`src/rtl/kbd_scancode_fifo_if.sv`:
```
// Receiver handshake plus memory-mapped read port of the keyboard scancode FIFO.
interface kbd_scancode_fifo_if;
    logic        in_valid;
    logic [7:0]  in_data;
    logic        in_ack;
    logic        rd_req;
    logic        rd_sel;
    logic [31:0] rd_data;
    logic        empty;
    logic        full;
    logic        overflow;

    modport slave (
        input  in_valid, in_data, rd_req, rd_sel,
        output in_ack, rd_data, empty, full, overflow
    );

    modport master (
        output in_valid, in_data, rd_req, rd_sel,
        input  in_ack, rd_data, empty, full, overflow
    );
endinterface

```
`src/rtl/kbd_scancode_fifo.sv`:
```
// PS/2 set-2 scancode FIFO with data/status read port.
// Define KBD_FIFO_PREFIX_DECODE_EN to fold E0/F0 prefixes into ext/brk tags.
module kbd_scancode_fifo #(
    parameter int unsigned DEPTH = 8
) (
    input  logic               clk,
    input  logic               areset,
    kbd_scancode_fifo_if.slave bus
);
    localparam int unsigned AW = (DEPTH > 1) ? $clog2(DEPTH) : 1;
    localparam int unsigned CW = AW + 1;

    logic          in_valid_q;
    logic          in_ack_q;
    logic [AW-1:0] head_q, head_d;
    logic [AW-1:0] tail_q, tail_d;
    logic [CW-1:0] count_q, count_d;
    logic          ovf_q, ovf_d;
    logic [31:0]   rd_data_q, rd_data_d;
    logic [9:0]    mem_q [DEPTH];

    logic       capture, push_req, push, pop, pop_req, stat_req, drop;
    logic       full_w, empty_w;
    logic [9:0] push_entry;
    logic [7:0] count8;

    // in_valid_q resets high so a level held through reset is not seen as an edge.
    assign capture  = bus.in_valid & ~in_valid_q;
    assign pop_req  = bus.rd_req & ~bus.rd_sel;
    assign stat_req = bus.rd_req & bus.rd_sel;
    assign full_w   = (count_q == CW'(DEPTH));
    assign empty_w  = (count_q == '0);
    assign pop      = pop_req & ~empty_w;
    assign push     = push_req & (~full_w | pop);
    assign drop     = push_req & full_w & ~pop;
    assign count8   = 8'(count_q);

`ifdef KBD_FIFO_PREFIX_DECODE_EN
    typedef enum logic [1:0] {IDLE, EXT, BRK, EXT_BRK} pfx_state_e;
    pfx_state_e state_q, state_d;

    always_ff @(posedge clk or posedge areset) begin
        if (areset) state_q <= IDLE;
        else        state_q <= state_d;
    end

    always_comb begin
        state_d = state_q;
        if (capture) begin
            case (state_q)
                IDLE: begin
                    if (bus.in_data == 8'hE0)      state_d = EXT;
                    else if (bus.in_data == 8'hF0) state_d = BRK;
                end
                EXT:     state_d = (bus.in_data == 8'hF0) ? EXT_BRK : IDLE;
                default: state_d = IDLE;
            endcase
        end
    end

    // A dropped entry still returns the FSM to IDLE, since state_d ignores fullness.
    always_comb begin
        push_req   = 1'b0;
        push_entry = {2'b00, bus.in_data};
        if (capture) begin
            case (state_q)
                IDLE:    push_req = (bus.in_data != 8'hE0) && (bus.in_data != 8'hF0);
                EXT: begin
                    push_req   = (bus.in_data != 8'hF0);
                    push_entry = {2'b10, bus.in_data};
                end
                BRK: begin
                    push_req   = 1'b1;
                    push_entry = {2'b01, bus.in_data};
                end
                default: begin
                    push_req   = 1'b1;
                    push_entry = {2'b11, bus.in_data};
                end
            endcase
        end
    end
`else
    assign push_req   = capture;
    assign push_entry = {2'b00, bus.in_data};
`endif

    // NOTE: every combinational output gets a default first, so no path infers a latch.
    always_comb begin
        head_d    = head_q;
        tail_d    = tail_q;
        count_d   = count_q;
        ovf_d     = ovf_q;
        rd_data_d = rd_data_q;
        if (push) tail_d = tail_q + AW'(1);
        if (pop)  head_d = head_q + AW'(1);
        case ({push, pop})
            2'b10:   count_d = count_q + CW'(1);
            2'b01:   count_d = count_q - CW'(1);
            default: count_d = count_q;
        endcase
        if (stat_req) ovf_d = 1'b0;
        if (drop)     ovf_d = 1'b1;
        if (pop_req)
            rd_data_d = pop ? {1'b1, 21'b0, mem_q[head_q]} : 32'h0;
        else if (stat_req)
            rd_data_d = {16'h0, count8, 5'b0, ovf_q, full_w, empty_w};
    end

    // NOTE: state registers use non-blocking assignments so every flop samples pre-edge values.
    always_ff @(posedge clk or posedge areset) begin
        if (areset) begin
            in_valid_q <= 1'b1;
            in_ack_q   <= 1'b0;
            head_q     <= '0;
            tail_q     <= '0;
            count_q    <= '0;
            ovf_q      <= 1'b0;
            rd_data_q  <= '0;
        end else begin
            in_valid_q <= bus.in_valid;
            in_ack_q   <= capture;
            head_q     <= head_d;
            tail_q     <= tail_d;
            count_q    <= count_d;
            ovf_q      <= ovf_d;
            rd_data_q  <= rd_data_d;
        end
    end

    // NOTE: storage is not reset; the pointers and count alone decide which entries are live.
    always_ff @(posedge clk) begin
        if (push) mem_q[tail_q] <= push_entry;
    end

    assign bus.in_ack   = in_ack_q;
    assign bus.rd_data  = rd_data_q;
    assign bus.empty    = empty_w;
    assign bus.full     = full_w;
    assign bus.overflow = ovf_q;
endmodule

```
`src/flat_wrapper.sv`:
```
// flat-port wrapper written by rule: the top's interface ports become plain ports
module kbd_scancode_fifo_flat 
#(
    parameter int unsigned DEPTH = 8
)
  (clk, areset, bus_in_valid, bus_in_data, bus_rd_req, bus_rd_sel, bus_in_ack, bus_rd_data, bus_empty, bus_full, bus_overflow);
  kbd_scancode_fifo_if bus_i ();
  input  logic clk;
  input  logic areset;
  input wire logic [$bits(bus_i.in_valid)-1:0] bus_in_valid;
  input wire logic [$bits(bus_i.in_data)-1:0] bus_in_data;
  input wire logic [$bits(bus_i.rd_req)-1:0] bus_rd_req;
  input wire logic [$bits(bus_i.rd_sel)-1:0] bus_rd_sel;
  output wire logic [$bits(bus_i.in_ack)-1:0] bus_in_ack;
  output wire logic [$bits(bus_i.rd_data)-1:0] bus_rd_data;
  output wire logic [$bits(bus_i.empty)-1:0] bus_empty;
  output wire logic [$bits(bus_i.full)-1:0] bus_full;
  output wire logic [$bits(bus_i.overflow)-1:0] bus_overflow;
  assign bus_i.in_valid = bus_in_valid;
  assign bus_i.in_data = bus_in_data;
  assign bus_i.rd_req = bus_rd_req;
  assign bus_i.rd_sel = bus_rd_sel;
  assign bus_in_ack = bus_i.in_ack;
  assign bus_rd_data = bus_i.rd_data;
  assign bus_empty = bus_i.empty;
  assign bus_full = bus_i.full;
  assign bus_overflow = bus_i.overflow;
  kbd_scancode_fifo #(.DEPTH(DEPTH)) u_core (.clk(clk), .areset(areset), .bus(bus_i));
endmodule
```
`config.mk`:
```
export PLATFORM = ihp-sg13g2
export DESIGN_NAME = kbd_scancode_fifo_flat
export DESIGN_NICKNAME = d
export VERILOG_FILES = /design/src/rtl/kbd_scancode_fifo_if.sv /design/src/rtl/kbd_scancode_fifo.sv /design/src/flat_wrapper.sv
export SDC_FILE = /design/constraint.sdc
export NUM_CORES = 1
export LEC_CHECK = 0
export ABC_AREA = 1
export BUFFER_PORTS_ARGS = -buffer_cell sg13g2_buf_1
export CAP_MARGIN = 30
export CORE_MARGIN = 18
export CORE_UTILIZATION = 60
export CTS_CLUSTER_SIZE = 5
export DETAILED_ROUTE_END_ITERATION = 10
export PLACE_DENSITY = 0.84
export SYNTH_ARGS = -nofsm -noshare
export SYNTH_HDL_FRONTEND = slang
export SYNTH_SLANG_ARGS = --single-unit
```
`constraint.sdc`:
```
create_clock -name clk -period 1.49 [get_ports clk]
set_input_delay 0.149 -clock clk [delete_from_list [all_inputs] [get_ports clk]]
set_output_delay 0.149 -clock clk [all_outputs]
set_load 0.005 [all_outputs]
```
`ihp-sg13g2_excerpts/config.mk`:
```
# From ihp-sg13g2/config.mk (excerpt)
# A value set with ?= is a default, which the design's own settings replace.
export DONT_USE_CELLS += \
sg13g2_lgcp_1 \
sg13g2_sighold \
sg13g2_slgcp_1 \
sg13g2_dfrbp_2
export CORE_MARGIN ?= 17.5
export PLACE_DENSITY ?= 0.65
export MIN_ROUTING_LAYER    ?= Metal2
export MAX_ROUTING_LAYER    ?= Metal5
```
`ihp-sg13g2_excerpts/tech.lef`:
```
# From ihp-sg13g2/lef/sg13g2_tech.lef (excerpt)
LAYER Metal2
  TYPE ROUTING ;
  DIRECTION VERTICAL ;
  PITCH 0.48 ;
  WIDTH 0.20 ;
END Metal2
LAYER Metal3
  TYPE ROUTING ;
  DIRECTION HORIZONTAL ;
  PITCH 0.42 ;
  WIDTH 0.20 ;
END Metal3
LAYER Metal4
  TYPE ROUTING ;
  DIRECTION VERTICAL ;
  PITCH 0.48 ;
  WIDTH 0.20 ;
END Metal4
LAYER Metal5
  TYPE ROUTING ;
  DIRECTION HORIZONTAL ;
  PITCH 0.42 ;
  WIDTH 0.20 ;
END Metal5
# From ihp-sg13g2/lef/sg13g2_stdcell.lef (excerpt)
SITE CoreSite
  CLASS CORE ;
  SIZE 0.48 BY 3.78 ;
END CoreSite
```
`ihp-sg13g2_excerpts/setRC.tcl`:
```
# From ihp-sg13g2/setRC.tcl (excerpt)
# kohm/um and pF/um, for estimates until the routed wires are extracted.
set_layer_rc -layer Metal2 -resistance 2.53519E-03 -capacitance 1.69121E-04
set_layer_rc -layer Metal3 -resistance 1.54329E-03 -capacitance 1.82832E-04
set_layer_rc -layer Metal4 -resistance 6.31424E-04 -capacitance 1.66454E-04
set_layer_rc -layer Metal5 -resistance 6.84051E-04 -capacitance 8.57431E-05
set_wire_rc -signal -resistance 2.07259E-03 -capacitance 1.73072E-04
set_wire_rc -clock -resistance 2.48603E-03 -capacitance 1.44812E-04
```
`ihp-sg13g2_excerpts/cells.lib`:
```
/* Parts of the Liberty data used for synthesis and timing (excerpt, values as in the source). It
   holds, for a selection of cell families, the type with the most total area after synthesis of run
   1. It also covers part of the worst setup path after layout of run 1. Delay tables are given for
   some arcs of that path, cut to the rows and columns near its slews and loads. The other tables
   are samples, cut to their first index points. Everything else is left out. */
/* ihp-sg13g2/lib/sg13g2_stdcell_typ_1p20V_25C.lib */
library (sg13g2_stdcell_typ_1p20V_25C) {
  delay_model : table_lookup;
  capacitive_load_unit (1,pf);
  leakage_power_unit : "1pW";
  time_unit : "1ns";
  voltage_unit : "1V";
  nom_temperature : 25;
  nom_voltage : 1.2;
  operating_conditions (sg13g2_stdcell_typ_1p20V_25C) {
    process : 1;
    temperature : 25;
    voltage : 1.2;
  }
  lu_table_template (TIMING_DELAY_7x7ds1) {
    variable_1 : input_net_transition;
    variable_2 : total_output_net_capacitance;
  }
  power_lut_template (passive_POWER_7x1ds1) {
    variable_1 : input_transition_time;
  }
  cell (sg13g2_buf_1) {
    area : 7.2576;
    cell_leakage_power : 110.317;
    pin (X) {
      direction : "output";
      function : "A";
      max_capacitance : 0.3;
      timing () {
        related_pin : "A";
        timing_sense : positive_unate;
        timing_type : combinational;
        cell_rise (TIMING_DELAY_7x7ds1) {
          index_1 ("0.0186, 0.0966, 0.174");
          index_2 ("0.001, 0.0234");
          values ( \
            "0.0497009, 0.115315", \
            "0.0829743, 0.149228", \
            "0.103788, 0.170779" \
          );
        }
      }
    }
    pin (A) {
      direction : "input";
      capacitance : 0.00226339;
    }
  }
  cell (sg13g2_dfrbpq_1) {
    area : 48.9888;
    cell_leakage_power : 510.516;
    pin (Q) {
      direction : "output";
      function : "IQ";
      max_capacitance : 0.3;
    }
    pin (CLK) {
      direction : "input";
      capacitance : 0.00276968;
      internal_power () {
        rise_power (passive_POWER_7x1ds1) {
          index_1 ("0.0186, 0.0966, 0.174");
          values ( \
            "0.0110468, 0.0106605, 0.0106869" \
          );
        }
      }
    }
    pin (D) {
      direction : "input";
      capacitance : 0.00141962;
    }
    pin (RESET_B) {
      direction : "input";
      capacitance : 0.00508666;
    }
    ff (IQ,IQN) {
      clear : "RESET_B'";
      clocked_on : "CLK";
      next_state : "D";
    }
  }
  cell (sg13g2_inv_1) {
    area : 5.4432;
    pin (Y) {
      direction : "output";
      function : "!(A)";
      max_capacitance : 0.3;
      timing () {
        related_pin : "A";
        timing_sense : negative_unate;
        timing_type : combinational;
        cell_rise (TIMING_DELAY_7x7ds1) {
          index_1 ("0.0186, 0.0966, 0.174, 0.3294");
          index_2 ("0.001, 0.0234");
          values ( \
            "0.0205647, 0.0848969", \
            "0.0398334, 0.127379", \
            "0.0494593, 0.16103", \
            "0.06145, 0.213087" \
          );
        }
      }
    }
    pin (A) {
      direction : "input";
      capacitance : 0.00286745;
    }
  }
  cell (sg13g2_nand2_1) {
    area : 7.2576;
    cell_leakage_power : 81.2456;
    pin (Y) {
      direction : "output";
      function : "!(A*B)";
      max_capacitance : 0.3;
    }
    pin (A) {
      direction : "input";
      capacitance : 0.00288593;
    }
    pin (B) {
      direction : "input";
      capacitance : 0.00297812;
    }
  }
  cell (sg13g2_nand2_2) {
    area : 10.8864;
    pin (Y) {
      direction : "output";
      function : "!(A*B)";
      max_capacitance : 0.6;
      timing () {
        related_pin : "B";
        timing_sense : negative_unate;
        timing_type : combinational;
        cell_fall (TIMING_DELAY_7x7ds1) {
          index_1 ("0.0186, 0.0966");
          index_2 ("0.001, 0.0468, 0.078");
          values ( \
            "0.0335398, 0.133185, 0.199677", \
            "0.0573555, 0.170153, 0.237361" \
          );
        }
      }
    }
    pin (A) {
      direction : "input";
      capacitance : 0.00559162;
    }
    pin (B) {
      direction : "input";
      capacitance : 0.00571313;
    }
  }
  cell (sg13g2_nor3_2) {
    area : 16.3296;
    pin (Y) {
      direction : "output";
      function : "!(A+B+C)";
      max_capacitance : 0.6;
      timing () {
        related_pin : "C";
        timing_sense : negative_unate;
        timing_type : combinational;
        cell_rise (TIMING_DELAY_7x7ds1) {
          index_1 ("0.0966, 0.174");
          index_2 ("0.001, 0.0468, 0.078");
          values ( \
            "0.0695274, 0.282839, 0.420789", \
            "0.0837911, 0.313448, 0.451341" \
          );
        }
      }
    }
    pin (A) {
      direction : "input";
      capacitance : 0.00575969;
    }
    pin (B) {
      direction : "input";
      capacitance : 0.0057518;
    }
    pin (C) {
      direction : "input";
      capacitance : 0.00557185;
    }
  }
  cell (sg13g2_o21ai_1) {
    area : 9.072;
    cell_leakage_power : 126.64;
    pin (Y) {
      direction : "output";
      function : "!((A1+A2)*B1)";
      max_capacitance : 0.3;
    }
    pin (A1) {
      direction : "input";
      capacitance : 0.00337155;
    }
    pin (A2) {
      direction : "input";
      capacitance : 0.0033406;
    }
    pin (B1) {
      direction : "input";
      capacitance : 0.00320963;
    }
  }
}
```
The excerpt's cells in the synthesized netlist of run 1 --
Cells by type:
- dfrbpq_1 | count 90, total area 4409.0 sq um
- o21ai_1 | count 78, total area 707.6 sq um
- nand2_1 | count 92, total area 667.7 sq um
- buf_1 | count 28, total area 203.2 sq um
- inv_1 | count 34, total area 185.1 sq um
- nand2_2 | count 9, total area 98.0 sq um
- nor3_2 | count 2, total area 32.7 sq um
- other types (16) | count 135, total area 1338.6 sq um
- all cells | count 468, total area 7641.9 sq um

Slew, load and delay along the final worst setup path of run 1 --
With extracted wires. A load is pins plus wire; the timer also models wire resistance, so a delay can differ from the table's value at that load.
Launch: path type input -> register, arrival at the input port 0.1490 ns
Arcs:
- dlygate4sd3_1 | timing arc A to X, edge in and out rise to rise, wire delay to the input 0.0000 ns, slew at the input 0.0000 ns, load capacitance 0.0031 pF, arc delay 0.3426 ns
- buf_1 | timing arc A to X, edge in and out rise to rise, wire delay to the input 0.0000 ns, slew at the input 0.0348 ns, load capacitance 0.0102 pF, arc delay 0.0836 ns
- nand2_1 | timing arc A to Y, edge in and out rise to fall, wire delay to the input 0.0001 ns, slew at the input 0.0503 ns, load capacitance 0.0193 pF, arc delay 0.1221 ns
- inv_1 | timing arc A to Y, edge in and out fall to rise, wire delay to the input 0.0002 ns, slew at the input 0.1216 ns, load capacitance 0.0090 pF, arc delay 0.0768 ns
- nand2_2 | timing arc B to Y, edge in and out rise to fall, wire delay to the input 0.0001 ns, slew at the input 0.0610 ns, load capacitance 0.0339 pF, arc delay 0.1228 ns
- nor3_2 | timing arc C to Y, edge in and out fall to rise, wire delay to the input 0.0005 ns, slew at the input 0.1118 ns, load capacitance 0.0199 pF, arc delay 0.1617 ns
- nand2_2 | timing arc A to Y, edge in and out rise to fall, wire delay to the input 0.0002 ns, slew at the input 0.1626 ns, load capacitance 0.0333 pF, arc delay 0.1584 ns
- buf_1 | timing arc A to X, edge in and out fall to fall, wire delay to the input 0.0008 ns, slew at the input 0.1338 ns, load capacitance 0.0253 pF, arc delay 0.1563 ns
- o21ai_1 | timing arc A2 to Y, edge in and out fall to rise, wire delay to the input 0.0002 ns, slew at the input 0.0852 ns, load capacitance 0.0052 pF, arc delay 0.1140 ns
At the end point: arrival 1.4896 ns, required time 1.6931 ns, path slack 0.2035 ns

==> report_table.html, run 1 <==
<table>
<tr><th>Metric</th><th>Value</th></tr>
<tr><th colspan="2">Timing</th></tr>
<tr><td>Final-report max-slew violation count</td><td>0</td></tr>
<tr><td>Max-fanout violation count</td><td>1</td></tr>
<tr><td>Setup repair after global routing missed its margin</td><td>no</td></tr>
<tr><td>Worst setup margin</td><td>0.2035 ns</td></tr>
<tr><td>Share of the cycle needed by the critical path after routing</td><td>86.34%</td></tr>
<tr><td>Final Hold Violating Endpoints</td><td>0</td></tr>
<tr><td>Fin Setup TNS</td><td>0 ns</td></tr>
<tr><td>Worst-case headroom to the max-slew limit</td><td>89.74%</td></tr>
<tr><td>Maximum achievable frequency</td><td>0.7773 GHz</td></tr>
<tr><td>Slew of the pin with the lowest slew margin</td><td>0.2574 ns</td></tr>
<tr><td>Final min period</td><td>1.287 ns</td></tr>
<tr><td>Setup skew after layout</td><td>0.004171 ns</td></tr>
<tr><td>Setup-violating endpoint count in the final report</td><td>0</td></tr>
<tr><th colspan="2">Run</th></tr>
<tr><td>Max_cap viols</td><td>0</td></tr>
<tr><th colspan="2">Global routing</th></tr>
<tr><td>Tot GR Track Use</td><td>8.926%</td></tr>
<tr><td>Vias in the first global route</td><td>3475</td></tr>
<tr><td>Pin count of the biggest net entering global routing</td><td>17</td></tr>
<tr><td>First-pass GRT wire length</td><td>22.18 mm</td></tr>
<tr><td>Remaining Overflow, GRT</td><td>0</td></tr>
<tr><td>Antenna violations before repair</td><td>0</td></tr>
<tr><th colspan="2">Routing</th></tr>
<tr><td>Router iterations before antenna repair</td><td>4</td></tr>
<tr><td>Remaining antenna violation count after routing</td><td>0</td></tr>
<tr><td>Total Metal4 wirelength after detailed routing</td><td>809 µm</td></tr>
<tr><td>Total wire length after detailed routing</td><td>13.86 mm</td></tr>
<tr><td>Routed len/inst</td><td>23.06 µm</td></tr>
<tr><td>Routed Metal2 length</td><td>7.294 mm</td></tr>
<tr><td>Max layer used</td><td>Metal5</td></tr>
<tr><td>Number of violations reported at the end of detailed-routing iteration 0</td><td>241</td></tr>
<tr><td>Drc violations</td><td>0</td></tr>
<tr><td>Detailed-route via count</td><td>3444</td></tr>
<tr><td>Detailed-routed wire length on Metal3</td><td>5.733 mm</td></tr>
<tr><td>DR vias/cell</td><td>5.730</td></tr>
<tr><th colspan="2">CTS</th></tr>
<tr><td>Clock buffer depth</td><td>2</td></tr>
<tr><td>Inserted Clock Buffers</td><td>17</td></tr>
<tr><td>H-tree Lvls</td><td>4</td></tr>
<tr><td>Clk Tree Root Cell</td><td>sg13g2_buf_4</td></tr>
<tr><td>Count of clock tree sinks</td><td>90</td></tr>
<tr><td>TritonCTS clock tree</td><td>built</td></tr>
<tr><td>Clock transition at the registers of the reported paths</td><td>0.04 ns</td></tr>
<tr><td>Number of buffers added for setup after CTS</td><td>0</td></tr>
<tr><td>Clock latency of the later-clocked register in the worst-skew pair</td><td>0.34 ns</td></tr>
<tr><th colspan="2">Place</th></tr>
<tr><td>Total of buffers placed on input and output ports</td><td>29</td></tr>
<tr><td>HPWL Detailed</td><td>10.75 mm</td></tr>
<tr><td>RD Place Congestion</td><td>0.4544</td></tr>
<tr><td>Placement-stage cell area</td><td>0.008375 mm²</td></tr>
<tr><td>Post-Place Cells</td><td>577</td></tr>
<tr><td>Pre-CTS setup slack</td><td>0.1056 ns</td></tr>
<tr><th colspan="2">Worst setup path</th></tr>
<tr><td>Worst Setup End Kind</td><td>register</td></tr>
<tr><td>Worst-path cell with the longest stage delay</td><td>sg13g2_dlygate4sd3_1</td></tr>
<tr><td>Cell-by-cell listing of the critical path</td><td>dlygate4sd3_1 &gt; buf_1 &gt; nand2_1 &gt; inv_1 &gt; nand2_2 &gt; nor3_2 &gt; nand2_2 &gt; buf_1 &gt; o21ai_1</td></tr>
<tr><td>Critical path class</td><td>in2reg</td></tr>
<tr><td>Maximum single-stage delay on the critical path</td><td>0.34 ns</td></tr>
<tr><td>Element type at the critical path start</td><td>primary input</td></tr>
<tr><td>Required time at the endpoint of the critical path</td><td>1.69 ns</td></tr>
<tr><td>Critical path data arrival time</td><td>1.49 ns</td></tr>
<tr><td>Largest fanout on the critical path</td><td>6</td></tr>
<tr><th colspan="2">Floorplan</th></tr>
<tr><td>Initial Utilization</td><td>62.07%</td></tr>
<tr><td>Floorplan die area</td><td>0.02216 mm²</td></tr>
<tr><td>Die X-Extent</td><td>148.9 µm</td></tr>
<tr><td>Io pins</td><td>49</td></tr>
<tr><td>Number of tap cells inserted</td><td>0</td></tr>
<tr><td>Area of the placeable core</td><td>0.01231 mm²</td></tr>
<tr><td>Die extent in y</td><td>148.9 µm</td></tr>
<tr><td>Total number of placement rows</td><td>29</td></tr>
<tr><th colspan="2">Synthesis</th></tr>
<tr><td>Fraction of the mapped netlist area in compound gates</td><td>12.82%</td></tr>
<tr><td>Average cell area after synthesis</td><td>16.33 µm²</td></tr>
<tr><td>Post-synthesis simple-gate area fraction</td><td>21.04%</td></tr>
<tr><td>Sequential fraction of the synthesis area</td><td>57.70%</td></tr>
<tr><td>Synth Cell Area</td><td>0.007642 mm²</td></tr>
<tr><td>Post-synth cell types</td><td>23</td></tr>
<tr><td>Xor and xnor fraction of the mapped netlist area</td><td>1.520%</td></tr>
<tr><td>Count of mapped cells out of synthesis</td><td>468</td></tr>
<tr><td>Fraction of synthesized area in multiplexers</td><td>0%</td></tr>
<tr><td>Syn. warnings</td><td>1</td></tr>
<tr><td>Number of synthesized register bits</td><td>90</td></tr>
<tr><td>Dominant combinational cell family by area after synthesis</td><td>simple AND/OR/NAND/NOR gates</td></tr>
<tr><th colspan="2">Outcome</th></tr>
<tr><td>Violations in the final reports</td><td>max-fanout violations</td></tr>
<tr><td>Status</td><td>finished, violations left</td></tr>
<tr><th colspan="2">Final layout</th></tr>
<tr><td>Antenna diode count</td><td>0</td></tr>
<tr><td>Area of all placed cells without fillers</td><td>0.008818 mm²</td></tr>
<tr><td>Commonest non-fill, non-tap cells in the layout</td><td>92 x sg13g2_nand2_1, 90 x sg13g2_dfrbpq_1, 78 x sg13g2_o21ai_1</td></tr>
<tr><td>Number of nets in the final layout</td><td>610</td></tr>
<tr><td>Count of placed standard cells in the final layout, fillers left out</td><td>601</td></tr>
<tr><td>Most common library cell in the layout ignoring fill and taps</td><td>sg13g2_nand2_1</td></tr>
<tr><td>Syn-to-layout area delta</td><td>15.38%</td></tr>
<tr><td>Share of post-route cells with drive strength above 1</td><td>5.657%</td></tr>
<tr><th colspan="2">Pwr</th></tr>
<tr><td>IR drop worst, VDD</td><td>10.61 mV</td></tr>
<tr><td>Leakage dissipation</td><td>263.2 nW</td></tr>
<tr><td>Final Total Pwr</td><td>8.418 mW</td></tr>
<tr><td>Total power divided by cell area</td><td>954.7 mW/mm²</td></tr>
<tr><th colspan="2">Worst hold path</th></tr>
<tr><td>Class of the tightest hold or removal check</td><td>in2async</td></tr>
</table>
## cells by family (layout without fill, tap and decap cells)
| logic type | after synthesis | in the layout |
|---|---|---|
| AND/OR/NAND/NOR | 192 | 192 |
| AO/OA/AOI/OAI | 105 | 105 |
| flip-flops | 90 | 90 |
| buffers and inverters | 71 | 123 |
| XOR/XNOR | 8 | 8 |
| other | 2 | 83 |
## layout make-up
class | count | area [µm²]
flip-flops and latches | 90 | 4409
inverters | 35 | 197.8
multi-input cells | 305 | 2703
clock buffers | 17 | 391.9
fillers | 584 | 3495
clock inverters | 6 | 32.66
tie cells | 83 | 602.4
repair buffers | 65 | 480.8
## path summary, 6_finish.rpt
kind,start,endpoint,slack [ns],cells after the start
min reg2reg,u_core.mem_q[4][6],u_core.mem_q[4][6],0.29,2
max,bus_in_valid,u_core.mem_q[7][3],0.20,9
min in group clk,bus_rd_sel,u_core.bus.rd_data[2],0.09,3
min,areset,u_core.bus.rd_data[1],0.08,2
max in group asynchronous,areset,u_core.count_q[1],1.12,3
max reg2reg,u_core.count_q[0],u_core.mem_q[2][5],0.23,8
## cells in the mapped netlist
master,instances,area (µm²)
sg13g2_a21o_1,1,12.70
sg13g2_a21oi_1,15,136.1
sg13g2_a221oi_1,1,14.52
sg13g2_a22oi_1,10,108.5
sg13g2_buf_1,28,203.2
sg13g2_buf_4,8,116.1
sg13g2_dfrbpq_1,90,4409
sg13g2_inv_1,34,185.1
sg13g2_inv_4,1,10.89
sg13g2_nand2_1,92,667.7
sg13g2_nand2_2,9,97.98
sg13g2_nand2b_1,30,272.2
sg13g2_nand2b_2,1,14.52
sg13g2_nand3_1,43,390.1
sg13g2_nor2_1,11,79.83
sg13g2_nor2_2,2,21.77
sg13g2_nor2b_1,1,9.072
sg13g2_nor3_2,2,32.66
sg13g2_nor4_2,1,21.77
sg13g2_o21ai_1,78,707.6
sg13g2_tiehi,1,7.258
sg13g2_tielo,1,7.258
sg13g2_xnor2_1,8,116.1
## per-stage QoR
| stage | hold slack [ns] | utilization, % |
|---|---|---|
| floorplan | 0.1998 | - |
| global placement | 0.2729 | 68.02 |
| detailed placement | 0.2810 | 68.02 |
| CTS | 0.08408 | 71.60 |
| global route | 0.08357 | 71.62 |
| finish | 0.07954 | 71.62 |
## report_power, final
| group | total (mW) | switching, mW | internal, mW |
|---|---|---|---|
| logic | 1.93 | 1.15 | 0.777 |
| registers | 5.07 | 0.401 | 4.67 |
| clock network | 1.42 | 0.597 | 0.822 |
| total | 8.42 | 2.15 | 6.27 |
## sequential cells by signal, indices dropped and copies added, names as in the netlist
name	cells
u_core.bus.in_ack	1
u_core.bus.overflow	1
u_core.bus.rd_data	13
u_core.count_q	4
u_core.head_q	3
u_core.in_valid_q	1
u_core.mem_q	64
u_core.tail_q	3
## routing by layer
layer   global-route usage (%)  vias up
Metal5                       0        -
Metal4                  0.1678        2
Metal3                   12.57      120
Metal2                   24.42     1547
Metal1                       -     1775
## critical path: cells and delay by family
kind,cells,cell delay [ns]
compound gates,1,0.11
buf+inv,4,0.66
simple gates,4,0.56
## repair_timing
item,in CTS,in global routing
hold endpoints to repair,1,0
hold buffers,1,0
gates resized for setup,0,1
setup endpoints to repair,0,1
(Power assumes the default switching activity.)
==> run 2, diff against run 1 <==
--- a/config.mk
+++ b/config.mk
@@ -10,9 +10,10 @@
 export CAP_MARGIN = 30
 export CORE_MARGIN = 18
 export CORE_UTILIZATION = 60
+export CTS_BUF_LIST = sg13g2_buf_2
 export CTS_CLUSTER_SIZE = 5
 export DETAILED_ROUTE_END_ITERATION = 10
-export PLACE_DENSITY = 0.84
+export PLACE_DENSITY_LB_ADDON = 0.2
 export SYNTH_ARGS = -nofsm -noshare
 export SYNTH_HDL_FRONTEND = slang
 export SYNTH_SLANG_ARGS = --single-unit
==> report_table.html, run 2 (synthesis gave the netlist of run 1 again) <==
<table>
<tr><th>Metric</th><th>Value</th></tr>
<tr><th colspan="2">Place</th></tr>
<tr><td>Total of buffers placed on input and output ports</td><td>29 (unchanged)</td></tr>
<tr><td>HPWL Detailed</td><td>10.55 mm (-1.9%)</td></tr>
<tr><td>Pre-CTS setup slack</td><td>0.1328 ns (+0.02727 ns)</td></tr>
<tr><td>RD Place Congestion</td><td>0.4927 (+8.4%)</td></tr>
<tr><th colspan="2">Final layout</th></tr>
<tr><td>Flip-flop count of the largest register after layout</td><td>64 (unchanged)</td></tr>
<tr><td>Share of post-route cells with drive strength above 1</td><td>5.491% (-0.17 points)</td></tr>
<tr><td>Antenna diode count</td><td>0 (unchanged)</td></tr>
<tr><td>Syn-to-layout area delta</td><td>12.25%</td></tr>
<tr><td>Number of nets in the final layout</td><td>610 (unchanged)</td></tr>
<tr><td>Final core utilization</td><td>69.67% (-1.9 points)</td></tr>
<tr><td>Most common library cell in the layout ignoring fill and taps</td><td>sg13g2_nand2_1</td></tr>
<tr><td>Number of fill cells in the layout</td><td>605 (+3.6%)</td></tr>
<tr><td>Commonest non-fill, non-tap cells in the layout</td><td>92 x sg13g2_nand2_1, 90 x sg13g2_dfrbpq_1, 78 x sg13g2_o21ai_1</td></tr>
<tr><td>Most flops, register</td><td>u_core.mem_q</td></tr>
<tr><th colspan="2">Pwr</th></tr>
<tr><td>Switching portion of total power</td><td>26.63% (+1.1 points)</td></tr>
<tr><td>Total power divided by cell area</td><td>896.6 mW/mm² (-6.1%)</td></tr>
<tr><td>Relative contribution of sequential cells to total power</td><td>65.3% (+5.1 points)</td></tr>
<tr><td>Leakage dissipation</td><td>269.4 nW (+2.4%)</td></tr>
<tr><td>IR drop worst, VDD</td><td>10.66 mV (+0.46%)</td></tr>
<tr><td>Power spent charging and discharging nets</td><td>2.048 mW (-4.8%)</td></tr>
<tr><td>Int Pwr</td><td>5.643 mW (-10%)</td></tr>
<tr><td>Combinational cell fraction of total power</td><td>25.2% (+2.3 points)</td></tr>
<tr><td>Clock power frac</td><td>9.6% (-7.3 points)</td></tr>
<tr><th colspan="2">Timing</th></tr>
<tr><td>Setup repair after global routing missed its margin</td><td>no</td></tr>
<tr><td>Share of the cycle needed by the critical path after routing</td><td>86.62% (+0.28 points)</td></tr>
<tr><td>Max-fanout violation count</td><td>1 (unchanged)</td></tr>
<tr><td>Maximum achievable frequency</td><td>0.7748 GHz (-0.32%)</td></tr>
<tr><td>Worst setup margin</td><td>0.1993 ns (-0.004135 ns)</td></tr>
<tr><td>Setup-violating endpoint count in the final report</td><td>0 (unchanged)</td></tr>
<tr><td>Setup skew after layout</td><td>0.01140 ns (+0.007231 ns)</td></tr>
<tr><td>Final Hold Violating Endpoints</td><td>0 (unchanged)</td></tr>
<tr><td>Worst-case headroom to the max-slew limit</td><td>90.41% (+0.68 points)</td></tr>
<tr><td>Worst hold slack</td><td>0.09487 ns (+0.01533 ns)</td></tr>
<tr><td>Final-report max-slew violation count</td><td>0 (unchanged)</td></tr>
<tr><td>Fin Setup TNS</td><td>0 ns (unchanged)</td></tr>
<tr><td>Slew of the pin with the lowest slew margin</td><td>0.2404 ns (-0.01694 ns)</td></tr>
<tr><td>Final min period</td><td>1.291 ns (+0.004135 ns)</td></tr>
<tr><th colspan="2">Floorplan</th></tr>
<tr><td>Total number of placement rows</td><td>29 (unchanged)</td></tr>
<tr><td>Io pins</td><td>49 (unchanged)</td></tr>
<tr><td>Floorplan die area</td><td>0.02216 mm² (unchanged)</td></tr>
<tr><td>Die X-Extent</td><td>148.9 µm (unchanged)</td></tr>
<tr><td>Die extent in y</td><td>148.9 µm (unchanged)</td></tr>
<tr><td>Initial Utilization</td><td>62.07% (unchanged)</td></tr>
<tr><td>Number of tap cells inserted</td><td>0 (unchanged)</td></tr>
<tr><td>Area of the placeable core</td><td>0.01231 mm² (unchanged)</td></tr>
<tr><th colspan="2">Run</th></tr>
<tr><td>Max_cap viols</td><td>0 (unchanged)</td></tr>
<tr><th colspan="2">Outcome</th></tr>
<tr><td>Status</td><td>finished, violations left</td></tr>
<tr><td>Violations in the final reports</td><td>max-fanout violations</td></tr>
<tr><th colspan="2">Global routing</th></tr>
<tr><td>Pin count of the biggest net entering global routing</td><td>17 (unchanged)</td></tr>
<tr><td>Vias in the first global route</td><td>3366 (-3.1%)</td></tr>
<tr><td>Antenna violations before repair</td><td>0 (unchanged)</td></tr>
<tr><td>Metal3 track demand over resource in global routing</td><td>13.05% (+0.48 points)</td></tr>
<tr><td>First-pass GRT wire length</td><td>21.60 mm (-2.6%)</td></tr>
<tr><td>Remaining Overflow, GRT</td><td>0 (unchanged)</td></tr>
<tr><td>Metal4 Track Usage GR</td><td>0.1049% (-0.063 points)</td></tr>
<tr><td>Tot GR Track Use</td><td>8.707% (-0.22 points)</td></tr>
<tr><td>Global-route Metal2 utilization</td><td>22.84% (-1.6 points)</td></tr>
<tr><td>Layer with the highest usage</td><td>Metal2</td></tr>
<tr><th colspan="2">CTS</th></tr>
<tr><td>Clock buffer depth</td><td>2 (unchanged)</td></tr>
<tr><td>Clk Tree Root Cell</td><td>sg13g2_buf_2</td></tr>
<tr><td>Clock transition at the registers of the reported paths</td><td>0.07 ns (+0.03 ns)</td></tr>
<tr><td>Clock latency of the later-clocked register in the worst-skew pair</td><td>0.34 ns (about the same)</td></tr>
<tr><td>TritonCTS clock tree</td><td>built</td></tr>
<tr><td>Count of clock tree sinks</td><td>90 (unchanged)</td></tr>
<tr><td>Number of gates given a new drive strength after cts</td><td>0 (unchanged)</td></tr>
<tr><td>H-tree Lvls</td><td>4 (unchanged)</td></tr>
<tr><td>Inserted Clock Buffers</td><td>17 (unchanged)</td></tr>
<tr><th colspan="2">Worst setup path</th></tr>
<tr><td>Element type at the critical path start</td><td>register</td></tr>
<tr><td>Worst Setup End Kind</td><td>register</td></tr>
<tr><td>Largest fanout on the critical path</td><td>8 (+2)</td></tr>
<tr><td>Required time at the endpoint of the critical path</td><td>1.68 ns (about the same)</td></tr>
<tr><td>Critical path class</td><td>reg2reg</td></tr>
<tr><td>Critical path data arrival time</td><td>1.48 ns (about the same)</td></tr>
<tr><th colspan="2">Routing</th></tr>
<tr><td>Detailed-route via count</td><td>3405 (-1.1%)</td></tr>
<tr><td>Remaining antenna violation count after routing</td><td>0 (unchanged)</td></tr>
<tr><td>DR vias/cell</td><td>5.666 (-1.1%)</td></tr>
<tr><td>Number of violations reported at the end of detailed-routing iteration 0</td><td>199 (-17%)</td></tr>
<tr><td>Router iterations before antenna repair</td><td>4 (unchanged)</td></tr>
<tr><td>Total wire length after detailed routing</td><td>13.58 mm (-2.0%)</td></tr>
<tr><td>Routed len/inst</td><td>22.60 µm (-2.0%)</td></tr>
<tr><td>Drc violations</td><td>0 (unchanged)</td></tr>
<tr><th colspan="2">Worst hold path</th></tr>
<tr><td>Class of the tightest hold or removal check</td><td>in2reg</td></tr>
</table>
## run 2: stage by stage
step / instance area (µm²) / power, mW / std cells
4_1_cts: 8578 / 7.701 / 601
2_1_floorplan: 8230 / 6.363 / 549
3_3_place_gp: 8375 / 6.926 / 577
5_1_grt: 8578 / 8.136 / 601
6_report: 8578 / 7.691 / 601
3_5_place_dp: 8375 / 7.001 / 577
## run 2: path summary, 6_finish.rpt
kind	from	end	cells past startpoint	slack (ns)
max in group asynchronous	areset	u_core.count_q[1]	3	1.07
max reg2reg	u_core.count_q[3]	u_core.mem_q[4][7]	9	0.20
max	u_core.count_q[3]	u_core.mem_q[4][7]	9	0.20
min	bus_rd_sel	u_core.bus.rd_data[1]	3	0.09
min in group asynchronous	areset	u_core.bus.rd_data[1]	2	0.13
min reg2reg	u_core.bus.rd_data[11]	u_core.bus.rd_data[11]	2	0.30
## run 2: what timing repair did
item                      CTS  global route
setup buffers               0             0
hold buffers                1             0
hold endpoints to repair    1             0
## run 2: area by class of cell
type	instances	area, µm²	share of cell area, %
Clock buffer	17	154.2	1.798
Multi-Input combinational cell	305	2703	31.51
Tie cell	83	602.4	7.022
Clock inverter	6	32.66	0.3807
Sequential cell	90	4409	51.40
Inverter	35	196.0	2.284
Timing Repair Buffer	65	480.8	5.605
## run 2: routing by layer
metal / part of all wire (%) / wire, µm
Metal2: 51 / 6969
Metal3: 43 / 5857
Metal4: 5.2 / 701
Metal5: 0.40 / 54
## run 2: power by group through the flow
stage	sequential (mW)	combinational [mW]	clock, mW
2_1_floorplan	4.95	1.41	0
3_3_place_gp	5.06	1.87	0
3_5_place_dp	5.08	1.92	0
4_1_cts	5.02	1.93	0.749
5_1_grt	5.09	2.20	0.844
6_report	5.02	1.93	0.736
## run 2: worst max-delay path, stage by stage (launching register included)
cell             delay, ns
sg13g2_dfrbpq_1       0.24
sg13g2_inv_1          0.08
sg13g2_nor4_2         0.18
sg13g2_nand2b_2       0.09
sg13g2_nand2_2        0.09
sg13g2_nor3_2         0.06
sg13g2_nand2_2        0.04
sg13g2_buf_1          0.20
sg13g2_nand2_1        0.09
sg13g2_o21ai_1        0.07
